--- src/rtl/price_entry_pkg.sv ---
// Shared types and default key codes for the keypad price-entry buffer.
// Optional backspace support is enabled by defining PRICE_ENTRY_BACKSPACE_EN.
package price_entry_pkg;

   typedef enum logic [1:0] {
      StIdle,
      StEntry,
      StReady
   } entry_state_e;

   typedef logic [3:0] bcd_digit_t;

   localparam logic [3:0] KEY_CLEAR_DEF = 4'hF;
   localparam logic [3:0] KEY_ENTER_DEF = 4'hE;
   localparam logic [3:0] KEY_BACK_DEF  = 4'hD;

   function automatic logic is_digit(input logic [3:0] code);
      return code <= 4'd9;
   endfunction

endpackage

--- src/rtl/price_entry_buffer_if.sv ---
// Keypad-to-consumer bus of the price-entry buffer: key strobe/code in, BCD price with
// rdy/ack handshake out. The buffer uses the slave side.
interface price_entry_buffer_if #(
   parameter int unsigned NUM_DIGITS = 3
) ();

   localparam int unsigned CntW = $clog2(NUM_DIGITS + 1);

   logic [4:0]              pressed_button;
   logic                    rdy_ack;
   logic [4*NUM_DIGITS-1:0] digits;
   logic [CntW-1:0]         digit_count;
   logic                    rdy;

   modport master (
      output pressed_button,
      output rdy_ack,
      input  digits,
      input  digit_count,
      input  rdy
   );

   modport slave (
      input  pressed_button,
      input  rdy_ack,
      output digits,
      output digit_count,
      output rdy
   );

endinterface

--- src/rtl/price_digit_shifter.sv ---
// NUM_DIGITS-wide BCD shift register: shift-in at the low digit, shift-right, clear, hold.
// Clear has priority over shift-in, which has priority over shift-right.
module price_digit_shifter
   import price_entry_pkg::*;
#(
   parameter int unsigned NUM_DIGITS = 3
) (
   input  logic                    clock,
   input  logic                    reset_n,
   input  logic                    clear_i,
   input  logic                    shift_in_i,
   input  logic                    shift_right_i,
   input  bcd_digit_t              digit_i,
   output logic [4*NUM_DIGITS-1:0] digits_o
);

   localparam int unsigned W = 4 * NUM_DIGITS;

   logic [W-1:0] digits_q, digits_d;

   always_comb begin
      digits_d = digits_q;
      if (clear_i) begin
         digits_d = '0;
      end else if (shift_in_i) begin
         // Truncating cast drops the oldest digit and also covers NUM_DIGITS == 1.
         digits_d = W'({digits_q, digit_i});
      end else if (shift_right_i) begin
         digits_d = digits_q >> 4;
      end
   end

   always_ff @(posedge clock) begin
      if (!reset_n) begin
         digits_q <= '0;
      end else begin
         digits_q <= digits_d;
      end
   end

   assign digits_o = digits_q;

endmodule

--- src/rtl/price_entry_buffer.sv ---
// Collects keypad digits into a right-aligned BCD price and holds it with rdy until acked.
// Define PRICE_ENTRY_BACKSPACE_EN to make KEY_BACK drop the last digit during entry.
module price_entry_buffer
   import price_entry_pkg::*;
#(
   parameter int unsigned NUM_DIGITS  = 3,
   parameter int unsigned AUTO_COMMIT = 1,
   parameter logic [3:0]  KEY_CLEAR   = KEY_CLEAR_DEF,
   parameter logic [3:0]  KEY_ENTER   = KEY_ENTER_DEF,
   parameter logic [3:0]  KEY_BACK    = KEY_BACK_DEF
) (
   input  logic clock,
   input  logic reset_n,
   price_entry_buffer_if.slave bus
);

   localparam int unsigned    CntW   = $clog2(NUM_DIGITS + 1);
   localparam logic [CntW-1:0] CntMax = CntW'(NUM_DIGITS);

   entry_state_e    state_q, state_d;
   logic [CntW-1:0] count_q, count_d;
   logic            rdy_q, rdy_d;
   logic            sh_clear, sh_shift_in, sh_shift_right;
   logic            key_valid;
   logic [3:0]      key_code;
   logic [CntW-1:0] count_inc;

   assign key_valid = bus.pressed_button[4];
   assign key_code  = bus.pressed_button[3:0];
   assign count_inc = count_q + CntW'(1);

   always_comb begin
      state_d        = state_q;
      count_d        = count_q;
      rdy_d          = rdy_q;
      sh_clear       = 1'b0;
      sh_shift_in    = 1'b0;
      sh_shift_right = 1'b0;

      unique case (state_q)
         StReady: begin
            // Price is frozen; only the consumer's ack releases it. Keys are dropped.
            if (bus.rdy_ack) begin
               sh_clear = 1'b1;
               count_d  = '0;
               rdy_d    = 1'b0;
               state_d  = StIdle;
            end
         end
         StIdle, StEntry: begin
            if (key_valid) begin
               if (is_digit(key_code)) begin
                  if (count_q < CntMax) begin
                     sh_shift_in = 1'b1;
                     count_d     = count_inc;
                     state_d     = StEntry;
                     if (AUTO_COMMIT != 0 && count_inc == CntMax) begin
                        state_d = StReady;
                        rdy_d   = 1'b1;
                     end
                  end
               end else if (key_code == KEY_CLEAR) begin
                  sh_clear = 1'b1;
                  count_d  = '0;
                  state_d  = StIdle;
               end else if (key_code == KEY_ENTER) begin
                  if (state_q == StEntry) begin
                     state_d = StReady;
                     rdy_d   = 1'b1;
                  end
`ifdef PRICE_ENTRY_BACKSPACE_EN
               end else if (key_code == KEY_BACK) begin
                  if (state_q == StEntry) begin
                     sh_shift_right = 1'b1;
                     count_d        = count_q - CntW'(1);
                     if (count_q == CntW'(1)) begin
                        state_d = StIdle;
                     end
                  end
`else
               end else if (key_code == KEY_BACK) begin
                  // KEY_BACK has no effect in this build.
`endif
               end
            end
         end
         default: begin
            sh_clear = 1'b1;
            count_d  = '0;
            rdy_d    = 1'b0;
            state_d  = StIdle;
         end
      endcase
   end

   always_ff @(posedge clock) begin
      if (!reset_n) begin
         state_q <= StIdle;
         count_q <= '0;
         rdy_q   <= 1'b0;
      end else begin
         state_q <= state_d;
         count_q <= count_d;
         rdy_q   <= rdy_d;
      end
   end

   price_digit_shifter #(
      .NUM_DIGITS(NUM_DIGITS)
   ) u_shifter (
      .clock        (clock),
      .reset_n      (reset_n),
      .clear_i      (sh_clear),
      .shift_in_i   (sh_shift_in),
      .shift_right_i(sh_shift_right),
      .digit_i      (key_code),
      .digits_o     (bus.digits)
   );

   assign bus.digit_count = count_q;
   assign bus.rdy         = rdy_q;

endmodule

--- src/flat_wrapper.sv ---
// flat-port wrapper written by rule: the top's interface ports become plain ports
module price_entry_buffer_flat import price_entry_pkg::*;
#(
   parameter int unsigned NUM_DIGITS  = 3,
   parameter int unsigned AUTO_COMMIT = 1,
   parameter logic [3:0]  KEY_CLEAR   = KEY_CLEAR_DEF,
   parameter logic [3:0]  KEY_ENTER   = KEY_ENTER_DEF,
   parameter logic [3:0]  KEY_BACK    = KEY_BACK_DEF
)
  (clock, reset_n, bus_pressed_button, bus_rdy_ack, bus_digits, bus_digit_count, bus_rdy);
  price_entry_buffer_if #(.NUM_DIGITS(NUM_DIGITS)) bus_i ();
  input  logic clock;
  input  logic reset_n;
  input wire logic [$bits(bus_i.pressed_button)-1:0] bus_pressed_button;
  input wire logic [$bits(bus_i.rdy_ack)-1:0] bus_rdy_ack;
  output wire logic [$bits(bus_i.digits)-1:0] bus_digits;
  output wire logic [$bits(bus_i.digit_count)-1:0] bus_digit_count;
  output wire logic [$bits(bus_i.rdy)-1:0] bus_rdy;
  assign bus_i.pressed_button = bus_pressed_button;
  assign bus_i.rdy_ack = bus_rdy_ack;
  assign bus_digits = bus_i.digits;
  assign bus_digit_count = bus_i.digit_count;
  assign bus_rdy = bus_i.rdy;
  price_entry_buffer #(.NUM_DIGITS(NUM_DIGITS), .AUTO_COMMIT(AUTO_COMMIT), .KEY_CLEAR(KEY_CLEAR), .KEY_ENTER(KEY_ENTER), .KEY_BACK(KEY_BACK)) u_core (.clock(clock), .reset_n(reset_n), .bus(bus_i));
endmodule
--- config.mk ---
export PLATFORM = ihp-sg13g2
export DESIGN_NAME = price_entry_buffer_flat
export DESIGN_NICKNAME = d
export VERILOG_FILES = /design/src/rtl/price_entry_pkg.sv /design/src/rtl/price_entry_buffer_if.sv /design/src/rtl/price_digit_shifter.sv /design/src/rtl/price_entry_buffer.sv /design/src/flat_wrapper.sv
export SDC_FILE = /design/constraint.sdc
export NUM_CORES = 1
export LEC_CHECK = 0
export ABC_AREA = 1
export BUFFER_PORTS_ARGS = -buffer_cell sg13g2_buf_2
export CORE_AREA = 22 22 85 88
export CTS_CLUSTER_DIAMETER = 150
export DETAILED_ROUTE_END_ITERATION = 10
export DIE_AREA = 0 0 107 110
export SYNTH_ARGS = -nofsm -noshare
export SYNTH_HDL_FRONTEND = slang
export SYNTH_SLANG_ARGS = --single-unit
--- constraint.sdc ---
create_clock -name clock -period 1.4 [get_ports clock]
set_clock_uncertainty 0.05 [all_clocks]
set_input_delay 0.42 -clock clock [delete_from_list [all_inputs] [get_ports clock]]
set_output_delay 0.42 -clock clock [all_outputs]
set_load 0.005 [all_outputs]
==> flow_metrics.tcl, run 1 <==
set metrics [dict create \
    grt_max_degree 8 \
    cts_buffer_depth 2 \
    wire_per_inst_um 18.3 \
    p_sw_mw 0.186 \
    antenna_found_initial 0 \
    yosys.area.top_type_share_pct 52.5 \
    synth_area_leaders "dfrbpq_1 (52%), nand2_1 (17%), a21oi_1 (6.9%), nand3_1 (3.4%), buf_8 (3.0%)" \
    setup_violations 0 \
    core_um2 4040 \
    cts-root-buf "buf_2" \
    grt_use_total_pct 3.56 \
    place_area_um2 1880 \
    path_delay_family "simple AND/OR/NAND/NOR gates" \
    start_util_pct 39.3 \
    hold_class "flop to flop" \
    area_growth_pct 22.5 \
    synth_area_per_cell_um2 15.1 \
    worst_pin_slew_ps 182 \
    switching_share_pct 18.7 \
    drtPass1Iterations 4 \
    dp_hpwl_um 2260 \
    cp_max_fo 5 \
    ff2ff_path_depth 6 \
    die_area_um2 11800 \
    drcViolationCount 0 \
    leakage_nw 135 \
    die_width_um 107 \
    wl_um 2800 \
    internal-power_mw 0.807 \
    vdd_drop_max_mv 5.07 \
    maxCapViolCount 0 \
    yosys_warnings 1 \
    placed_cells 145 \
    finalCritPeriodShare_pct 78.1 \
    nWellTaps 0 \
    clk_pin_slew_ps 50 \
    clkLatencyLatePin_ps 190 \
    final_cell_count_no_fill 153 \
    num_rows 17 \
    vias_per_cell 4.79 \
    ant_nets 0 \
    critPathKind "primary input to flop" \
    io_pins 23 \
    vias 733 \
    crit_top_cell "nand2_1" \
    syn_inst 105 \
    status "finished, final reports clean" \
    grt_overflow 0 \
    worstReg2RegStart "u_core.state_q[1]$_SDFFE_PN0P_" \
    numCtsBuffers 5 \
    grt_pass1_wl_um 4350 \
    p_comb_share_pct 11.0 \
    portBuffers 22 \
    final_common_cell "nand2_1" \
    yosys.cell_types.count 18 \
    htree_levels 2 \
    path_depth 7 \
    place.gp.congestion 0.495 \
    maxSlewViolCount 0 \
    crit_path_end_kind "flop" \
    worstSetupStartpoint "bus_pressed_button[3]" \
    finalPower_mw 0.994 \
    p_clk_share_pct 18.9 \
    grt_pass1_vias 762 \
    ctsHoldBuffers 0 \
    ys_ff_latch 17 \
    cp.arrival_ps 1100 \
    layout-drive-gt1-share_pct 24.2 \
    postCtsSetupRepairBufs 0 \
    syn_area_um2 1590 \
    worstPathRequired_ps 1410 \
    die_y_um 110 \
    max_clock_freq_ghz 0.915 \
    reg2reg_slack_ps 400 \
    cts_tree "built" \
    max_stage_delay_ps 170 \
    crit_buf_inv 2 \
    nets 160 \
    maxSlewHeadroom_pct 92.8 \
    endpoint "u_core.u_shifter.digits_o[8]$_SDFFE_PP0P_" \
    r2r-end "u_core.u_shifter.digits_o[8]$_SDFFE_PP0P_" \
    period_needed_ps 1090 \
    final.setup.tns_ps 0 \
    yosysSeqAreaShare_pct 52.5 \
    cpMaxStageDelayCell "buf_1" \
    layout_common_cells "nand2_1 (37), buf_2 (27), dfrbpq_1 (17), tiehi (17), a21oi_1 (12)" \
    hold_viol 0 \
    cts_resized 0 \
    fin_area_um2 1950 \
    synth_area_leader_cell "dfrbpq_1" \
    p_seq_share_pct 70.1 \
    cts.sinks 17 \
    crit_path_cell_trace "buf_2, nand2_1, nand2_2, nor3_2, buf_1, nand2_1, a21oi_1" \
    drv_fanout 0 \
    critPathLaunchType "primary input" \
    insertedDiodeCount 0 \
    powerDensity_nw_per_um2 511 \
    drt_iter0_markers 27 \
    rsz0062_at_grt "false" \
]
cell usage after synthesis (all sizes together):
cell type  instances
nand2b             2
inv                8
dfrbpq            17
nand2             41
a21oi             14
nor2               4
tiehi              1
nand3              6
buf                3
nor2b              4
o21ai              3
nor3               2
per-layer routing:
| metal | wire length [um] | vias up | GRT usage [%] |
|---|---|---|---|
| Metal1 | - | 422 | - |
| Metal2 | 1450 | 304 | 8.46 |
| Metal3 | 1320 | 7 | 6.02 |
| Metal4 | 29 | 0 | 0 |
| Metal5 | 0 | - | 0 |
how the worst min path moves through the flow:
stage / startpoint / end / slack (ps) / cells after the start
after floorplan: u_core.bus.rdy$_SDFFE_PN0P_ / u_core.bus.rdy$_SDFFE_PN0P_ / 230 / 2
after global placement: u_core.bus.rdy$_SDFFE_PN0P_ / u_core.bus.rdy$_SDFFE_PN0P_ / 240 / 2
after detailed placement: u_core.bus.rdy$_SDFFE_PN0P_ / u_core.bus.rdy$_SDFFE_PN0P_ / 240 / 2
after CTS: u_core.bus.rdy$_SDFFE_PN0P_ / u_core.bus.rdy$_SDFFE_PN0P_ / 260 / 2
after global routing: u_core.bus.rdy$_SDFFE_PN0P_ / u_core.bus.rdy$_SDFFE_PN0P_ / 270 / 2
final: u_core.bus.rdy$_SDFFE_PN0P_ / u_core.bus.rdy$_SDFFE_PN0P_ / 250 / 2
area by class of cell:
cell class              instances  area, um^2
clock buffers                   5        45.4
tie cells                      17         123
flip-flops and latches         17         833
fillers                       259        2100
repair buffers                 27         236
clock inverters                 3        16.3
multi-input cells              76         644
inverters                       8        47.2
sequential cells by signal, indices dropped and copies added, names as in the netlist:
signal                     cells
u_core.bus.rdy                 1
u_core.bus.digit_count         2
u_core.u_shifter.digits_o     12
u_core.state_q                 2
worst min-delay path, cell delays in order (launching register included):
cell and delay, ps:
dfrbpq_1 190, inv_1 30, a21oi_1 50
cell families (layout without fill, tap and decap cells):
logic type	after synthesis	after routing	synth area share, %
compound gates	17	17	10.4
buf+inv	11	43	6.51
flops	17	17	52.5
other cells	1	17	0.457
simple gates	59	59	30.2
per-stage QoR:
step	utilization [%]	hold slack [ps]	setup WS, ps
global placement	46.6	236	134
global route	48.1	272	250
detailed placement	46.6	238	112
finish	48.1	247	307
floorplan	-	228	277
CTS	48.1	255	302
power by group through the flow:
stage                     Sequential, mW  Combinational (mW)  Clock [mW]
after floorplan                    0.706              0.0795           0
after global placement             0.707               0.109           0
after detailed placement           0.707               0.110           0
after CTS                          0.696               0.110       0.196
after global routing               0.698               0.123       0.216
final                              0.696               0.109       0.188
Note: power is estimated with default switching activity, not from simulation.
==> inputs of run 2 (changes only) <==
--- a/config.mk
+++ b/config.mk
@@ -5,7 +5,7 @@
 export SDC_FILE = /design/constraint.sdc
 export NUM_CORES = 1
 export LEC_CHECK = 0
-export ABC_AREA = 1
+export ABC_AREA = 0
 export BUFFER_PORTS_ARGS = -buffer_cell sg13g2_buf_2
 export CORE_AREA = 22 22 85 88
 export CTS_CLUSTER_DIAMETER = 150
==> constraint.sdc (replaced) <==
create_clock -name clock -period 1.15 [get_ports clock]
set_clock_uncertainty 0.05 [all_clocks]
set_input_delay 0.345 -clock clock [delete_from_list [all_inputs] [get_ports clock]]
set_output_delay 0.345 -clock clock [all_outputs]
set_load 0.005 [all_outputs]
==> run 2 against run 1 <==
Net effect: power increased by 31%; via count up 3.8%; design area increased by 7.6%; area after synthesis grew 1.8%; final cell count decreased by 1.3%; combinational power increased by 83%; critical path depth did not move; flip-flop and latch count stayed put; die area unchanged; core utilization grew 3.7 points; first-iteration DRC count grew to 3.0 times the previous value; largest cell class unchanged; largest power group unchanged.
==> flow_metrics.tcl, run 2 <==
set metrics [dict create \
    critPathLaunchType "primary input" \
    dp_hpwl_um 2400 \
    worstPathRequired_ps 1180 \
    drcViolationCount 0 \
    p_sw_mw 0.258 \
    wire_per_inst_um 20.4 \
    ant_nets 0 \
    start_util_pct 40.0 \
    path_depth 7 \
    maxSlewHeadroom_pct 92.0 \
    p_comb_share_pct 15.4 \
    max_stage_delay_ps 170 \
    synth_area_leaders "dfrbpq_1 (52%), mux2_1 (13%), and2_1 (8.4%), nor2_1 (3.1%), a21oi_1 (2.8%)" \
    cp_max_fo 6 \
    drt_iter0_markers 80 \
    numCtsBuffers 5 \
    antenna_found_initial 0 \
    yosys.cell_types.count 22 \
    powerDensity_nw_per_um2 622 \
    yosysMostFrequentCell "dfrbpq_1" \
    crit_path_cell_trace "buf_2, nor2b_1, nand2_1, nor2_1, nor2_1, buf_2, and2_1" \
    rsz0062_at_grt "false" \
    place_ws_ps -89.7 \
    vias_per_cell 5.04 \
    ff2ff_path_depth 6 \
    cts_resized 0 \
    cpMaxStageDelayCell "nor2b_1" \
    cts_buffer_depth 2 \
    grt_pass1_wl_um 4710 \
    yosysSeqAreaShare_pct 51.5 \
    ys.flop_type "dfrbpq_1" \
    hold_class "flop to flop" \
    yosys.area.top_type_share_pct 51.5 \
    die_y_um 110 \
    whs_ps 264 \
    maxCapViolCount 0 \
    num_rows 17 \
    synthMuxAreaShare_pct 13.5 \
    cts.sinks 17 \
    area_growth_pct 29.5 \
    syn_inst 90 \
    setup_ws_ps 107 \
    die_width_um 107 \
    layout_common_cells "buf_2 (32), dfrbpq_1 (17), tiehi (17), and2_1 (15)" \
    synth_area_per_cell_um2 18.0 \
    nWellTaps 0 \
    insertedDiodeCount 0 \
    status "finished, final reports clean" \
    syn_area_um2 1620 \
    worst_pin_slew_ps 200 \
    synth.top_cells.by_count "dfrbpq_1 (17), and2_1 (15), mux2_1 (12), nor2_1 (7)" \
    finalCritPeriodShare_pct 90.7 \
    worstSetupStartpoint "bus_pressed_button[3]" \
    clkLatencyLatePin_ps 200 \
    use_metal3_pct 6.53 \
    cp.arrival_ps 1080 \
    worstHoldPathCells 2 \
    metal2_usage_pct 9.64 \
    critPathKind "primary input to flop" \
    synth_compound_area_share_pct 9.08 \
    wl_metal2_um 1630 \
    synth_xor_area_share_pct 0 \
    hold_start "u_core.bus.rdy$_SDFFE_PN0P_" \
    die_area_um2 11800 \
    drtPass1Iterations 4 \
    busiest_layer "Metal2" \
    grt_overflow 0 \
    nets 158 \
    core_um2 4040 \
    switching_share_pct 19.8 \
    worstReg2RegStart "u_core.state_q[1]$_SDFFE_PN0P_" \
    dr_wl_metal3_um 1340 \
    vdd_drop_max_mv 3.07 \
    crit_buf_inv 2 \
    cts-root-buf "buf_2" \
    drv_fanout 0 \
    crit_path_end_kind "flop" \
    grt_max_degree 8 \
    place.gp.congestion 0.474 \
    cts_tree "built" \
    yosys_warnings 1 \
    path_delay_family "simple AND/OR/NAND/NOR gates" \
    p_seq_share_pct 66.3 \
    grt_use_total_pct 3.99 \
    io_pins 23 \
    hold_viol 0 \
    portBuffers 22 \
    internal-power_mw 1.04 \
    grt_use_metal4_pct 0.123 \
    synth-simple-area-share_pct 21.6 \
    synth_area_leader_cell "dfrbpq_1" \
    grt_pass1_vias 764 \
    max_clock_freq_ghz 0.959 \
    maxSlewViolCount 0 \
    wl_um 3080 \
    ys_ff_latch 17 \
    setup_violations 0 \
    synth_comb_area_leader "simple AND/OR/NAND/NOR gates" \
    vias 761 \
    largest_register_ffs 12 \
    final_common_cell "buf_2" \
    clk_pin_slew_ps 70 \
    htree_levels 2 \
    final.setup.tns_ps 0 \
    p_clk_share_pct 18.4 \
    period_needed_ps 1040 \
    layout-drive-gt1-share_pct 22.5 \
    wl_metal4_um 105 \
    leakage_nw 128 \
]
[run 2: area by class of cell]
type / count / area [um^2]
fill: 248 / 1950
sequential: 17 / 833
multi-input combinational: 66 / 713
timing repair buffer: 40 / 347
tie: 17 / 123
clock buffer: 5 / 45.4
clock inverter: 3 / 16.3
inverter: 3 / 16.3
[run 2: cell families (layout without fill, tap and decap cells)]
family          after synthesis  after routing
compound gates               14             14
flops                        17             17
simple gates                 40             40
mux                          12             12
other cells                   1             17
buf+inv                       6             51
[run 2: through the flow]
step	instances	util, %	cell area, um^2	total power, mW
2_1_floorplan	106	-	1730	1.00
3_3_place_gp	140	49.7	2010	1.06
3_5_place_dp	140	49.7	2010	1.07
4_1_cts	148	51.2	2070	1.31
5_1_grt	151	51.8	2090	1.36
6_report	151	51.8	2090	1.30
[run 2: layer usage]
layer   vias up  part of all wire (%)
Metal1      422                     -
Metal2      317                    53
Metal3       22                    44
Metal4        0                   3.4
Metal5        -                     0
[run 2: repair_timing]
item,CTS,global route
setup buffers,0,3
endpoints found under the setup margin,0,4
hold buffers,0,0
[run 2: path summary, 6_finish.rpt]
path	to	slack (ps)
worst min-delay path	u_core.bus.rdy$_SDFFE_PN0P_	260
worst max register to register	u_core.u_shifter.digits_o[1]$_SDFFE_PP0P_	120
worst max-delay path	u_core.u_shifter.digits_o[1]$_SDFFE_PP0P_	110
worst min register to register	u_core.bus.rdy$_SDFFE_PN0P_	260
[run 2: tightest hold or removal path, delay by kind of cell, from the launching register on]
family	cells	cell delay (ps)
flip-flops	1	190
AND/OR/NAND/NOR	2	100
[run 2: power by group through the flow]
stage               clock network [mW]  registers [mW]  logic (mW)
detailed placement                   0           0.877       0.190
CTS                              0.252           0.862       0.192
finish                           0.239           0.863       0.200
global route                     0.278           0.865       0.221
floorplan                            0           0.872       0.132
global placement                     0           0.876       0.189
==> inputs of run 3 (changes only) <==
--- a/config.mk
+++ b/config.mk
@@ -5,7 +5,7 @@
 export SDC_FILE = /design/constraint.sdc
 export NUM_CORES = 1
 export LEC_CHECK = 0
-export ABC_AREA = 0
+export ABC_AREA = 1
 export BUFFER_PORTS_ARGS = -buffer_cell sg13g2_buf_2
 export CORE_AREA = 22 22 85 88
 export CTS_CLUSTER_DIAMETER = 150
==> run 3 against run 2 <==
Net effect: register-to-register slack better by 60 ps; critical path depth stayed put; worst setup slack better by 65 ps; wire length fell by 4.4%; global-route usage down 0.16 points; sequential power down 2%; die area stayed put; non-clock buffer count fell by 10; final cell count is 3.3% higher; critical path type unchanged; critical endpoint is now u_core.state_q[0]$_SDFFE_PN0P_; largest cell class unchanged.
==> flow_metrics.tcl, run 3 (synthesis gave the netlist of run 1 again) <==
set metrics [dict create \
    cpMaxStageDelayCell "nor3_1" \
    place_ws_ps -6.56 \
    cts_buffer_depth 2 \
    final.setup.tns_ps 0 \
    hold_class "flop to flop" \
    io_pins 23 \
    layout-drive-gt1-share_pct 26.9 \
    place_area_um2 1910 \
    period_needed_ps 979 \
    area_growth_pct 24.5 \
    cp_max_fo 4 \
    fin_area_um2 1980 \
    portBuffers 22 \
    maxSlewViolCount 0 \
    dp_hpwl_um 2380 \
    nFillCells 257 \
    leakage_nw 133 \
    clk_pin_slew_ps 50 \
    critPathKind "primary input to flop" \
    cts-root-buf "buf_2" \
    p_sw_mw 0.230 \
    num_rows 17 \
    r2r-end "u_core.state_q[0]$_SDFFE_PN0P_" \
    critPathLaunchType "primary input" \
    dr.max_layer_used "Metal4" \
    hold_start "u_core.bus.rdy$_SDFFE_PN0P_" \
    cts_resized 0 \
    crit_path_cell_trace "buf_2, inv_1, nor3_1, nand3_1, nand2_1, nand2_1, nor2b_1" \
    nets 163 \
    placed_cells 148 \
    die_area_um2 11800 \
    drv_fanout 0 \
    start_util_pct 39.3 \
    final_common_cell "nand2_1" \
    worstPathRequired_ps 1180 \
    hold_viol 0 \
    die_width_um 107 \
    drt_iter0_markers 32 \
    nWellTaps 0 \
    max_stage_delay_ps 190 \
    finalCritPeriodShare_pct 85.1 \
    reg2reg_slack_ps 180 \
    powerDensity_nw_per_um2 617 \
    cts.sinks 17 \
    wire_per_inst_um 18.9 \
    drtPass1Iterations 4 \
    grt_overflow 0 \
    postCtsSetupRepairBufs 0 \
    status "finished, final reports clean" \
    layout_common_cells "nand2_1 (37), buf_2 (32), dfrbpq_1 (17), tiehi (17), a21oi_1 (12)" \
    grt_use_total_pct 3.83 \
    wl_um 2940 \
    p_seq_share_pct 69.6 \
    hold_path_end "u_core.bus.rdy$_SDFFE_PN0P_" \
    grt_pass1_vias 801 \
    worstHoldPathCells 2 \
    p_clk_share_pct 18.6 \
    setup_ws_ps 171 \
    vdd_drop_max_mv 7.37 \
    crit_top_cell "nand2_1" \
    vias 750 \
    rsz0062_at_grt "false" \
    internal-power_mw 0.988 \
    wl_metal4_um 12 \
    final_cell_count_no_fill 156 \
    switching_share_pct 18.9 \
    p_comb_share_pct 11.8 \
    cts_tree "built" \
    vias_per_cell 4.81 \
    clkLatencyLatePin_ps 190 \
    maxSlewHeadroom_pct 91.8 \
    antenna_found_initial 0 \
    place.gp.congestion 0.494 \
    largest_register_ffs 12 \
    worst_pin_slew_ps 205 \
    ff2ff_path_depth 8 \
    drcViolationCount 0 \
    max_clock_freq_ghz 1.02 \
    ctsHoldBuffers 0 \
    maxCapViolCount 0 \
    worstReg2RegStart "u_core.bus.digit_count[0]$_SDFFE_PN0P_" \
    grt_pass1_wl_um 4660 \
    grt_max_degree 8 \
    cp.arrival_ps 1010 \
    htree_levels 2 \
    wl_metal2_um 1590 \
    insertedDiodeCount 0 \
    numCtsBuffers 5 \
    core_um2 4040 \
    dr_wl_metal3_um 1340 \
    setup_violations 0 \
    die_y_um 110 \
    crit_path_end_kind "flop" \
    ant_nets 0 \
]
==> run 3: how the worst max path moves through the flow <==
stage                                                      start  cells past startpoint  slack (ps)                                         to
after floorplan                            bus_pressed_button[3]                      6         100  u_core.u_shifter.digits_o[0]$_SDFFE_PP0P_
after CTS                 u_core.bus.digit_count[0]$_SDFFE_PN0P_                      8         170             u_core.state_q[1]$_SDFFE_PN0P_
after global routing      u_core.bus.digit_count[0]$_SDFFE_PN0P_                      7          50     u_core.bus.digit_count[0]$_SDFFE_PN0P_
after global placement                     bus_pressed_button[1]                      7           1  u_core.u_shifter.digits_o[6]$_SDFFE_PP0P_
final                                      bus_pressed_button[3]                      7         170             u_core.state_q[0]$_SDFFE_PN0P_
after detailed placement                   bus_pressed_button[1]                      7          -7  u_core.u_shifter.digits_o[1]$_SDFFE_PP0P_
==> run 3: layout make-up <==
class                      instances  area [um^2]  area share [%]
timing repair buffer              30          267            13.5
sequential                        17          833            42.1
clock inverter                     3         16.3           0.826
clock buffer                       5         45.4            2.30
multi-input combinational         76          644            32.6
inverter                           8         47.2            2.39
tie                               17          123            6.24
==> run 3: critical path: cells and delay by family <==
kind,cells,cell delay [ps]
and+or+nand+nor,5,550
buffers and inverters,2,100
==> run 3: per-stage QoR <==
step,power [mW],utilization [%],hold WS (ps)
3_5_place_dp,1.00,47.4,245
3_3_place_gp,1.00,47.4,234
4_1_cts,1.23,48.9,260
6_report,1.22,48.9,255
5_1_grt,1.27,48.9,264
2_1_floorplan,0.956,-,228
==> run 3: power by group through the flow <==
stage               Sequential [mW]  Clock (mW)  Combinational [mW]
floorplan                     0.859           0              0.0968
global placement              0.861           0               0.141
detailed placement            0.862           0               0.143
CTS                           0.848       0.240               0.144
global route                  0.849       0.263               0.160
finish                        0.848       0.227               0.143
==> run 3: routing by layer <==
metal / track usage, % / vias up
Metal4: 0 / 0
Metal1: - / 428
Metal3: 5.86 / 4
Metal2: 9.89 / 318
Metal5: 0 / -
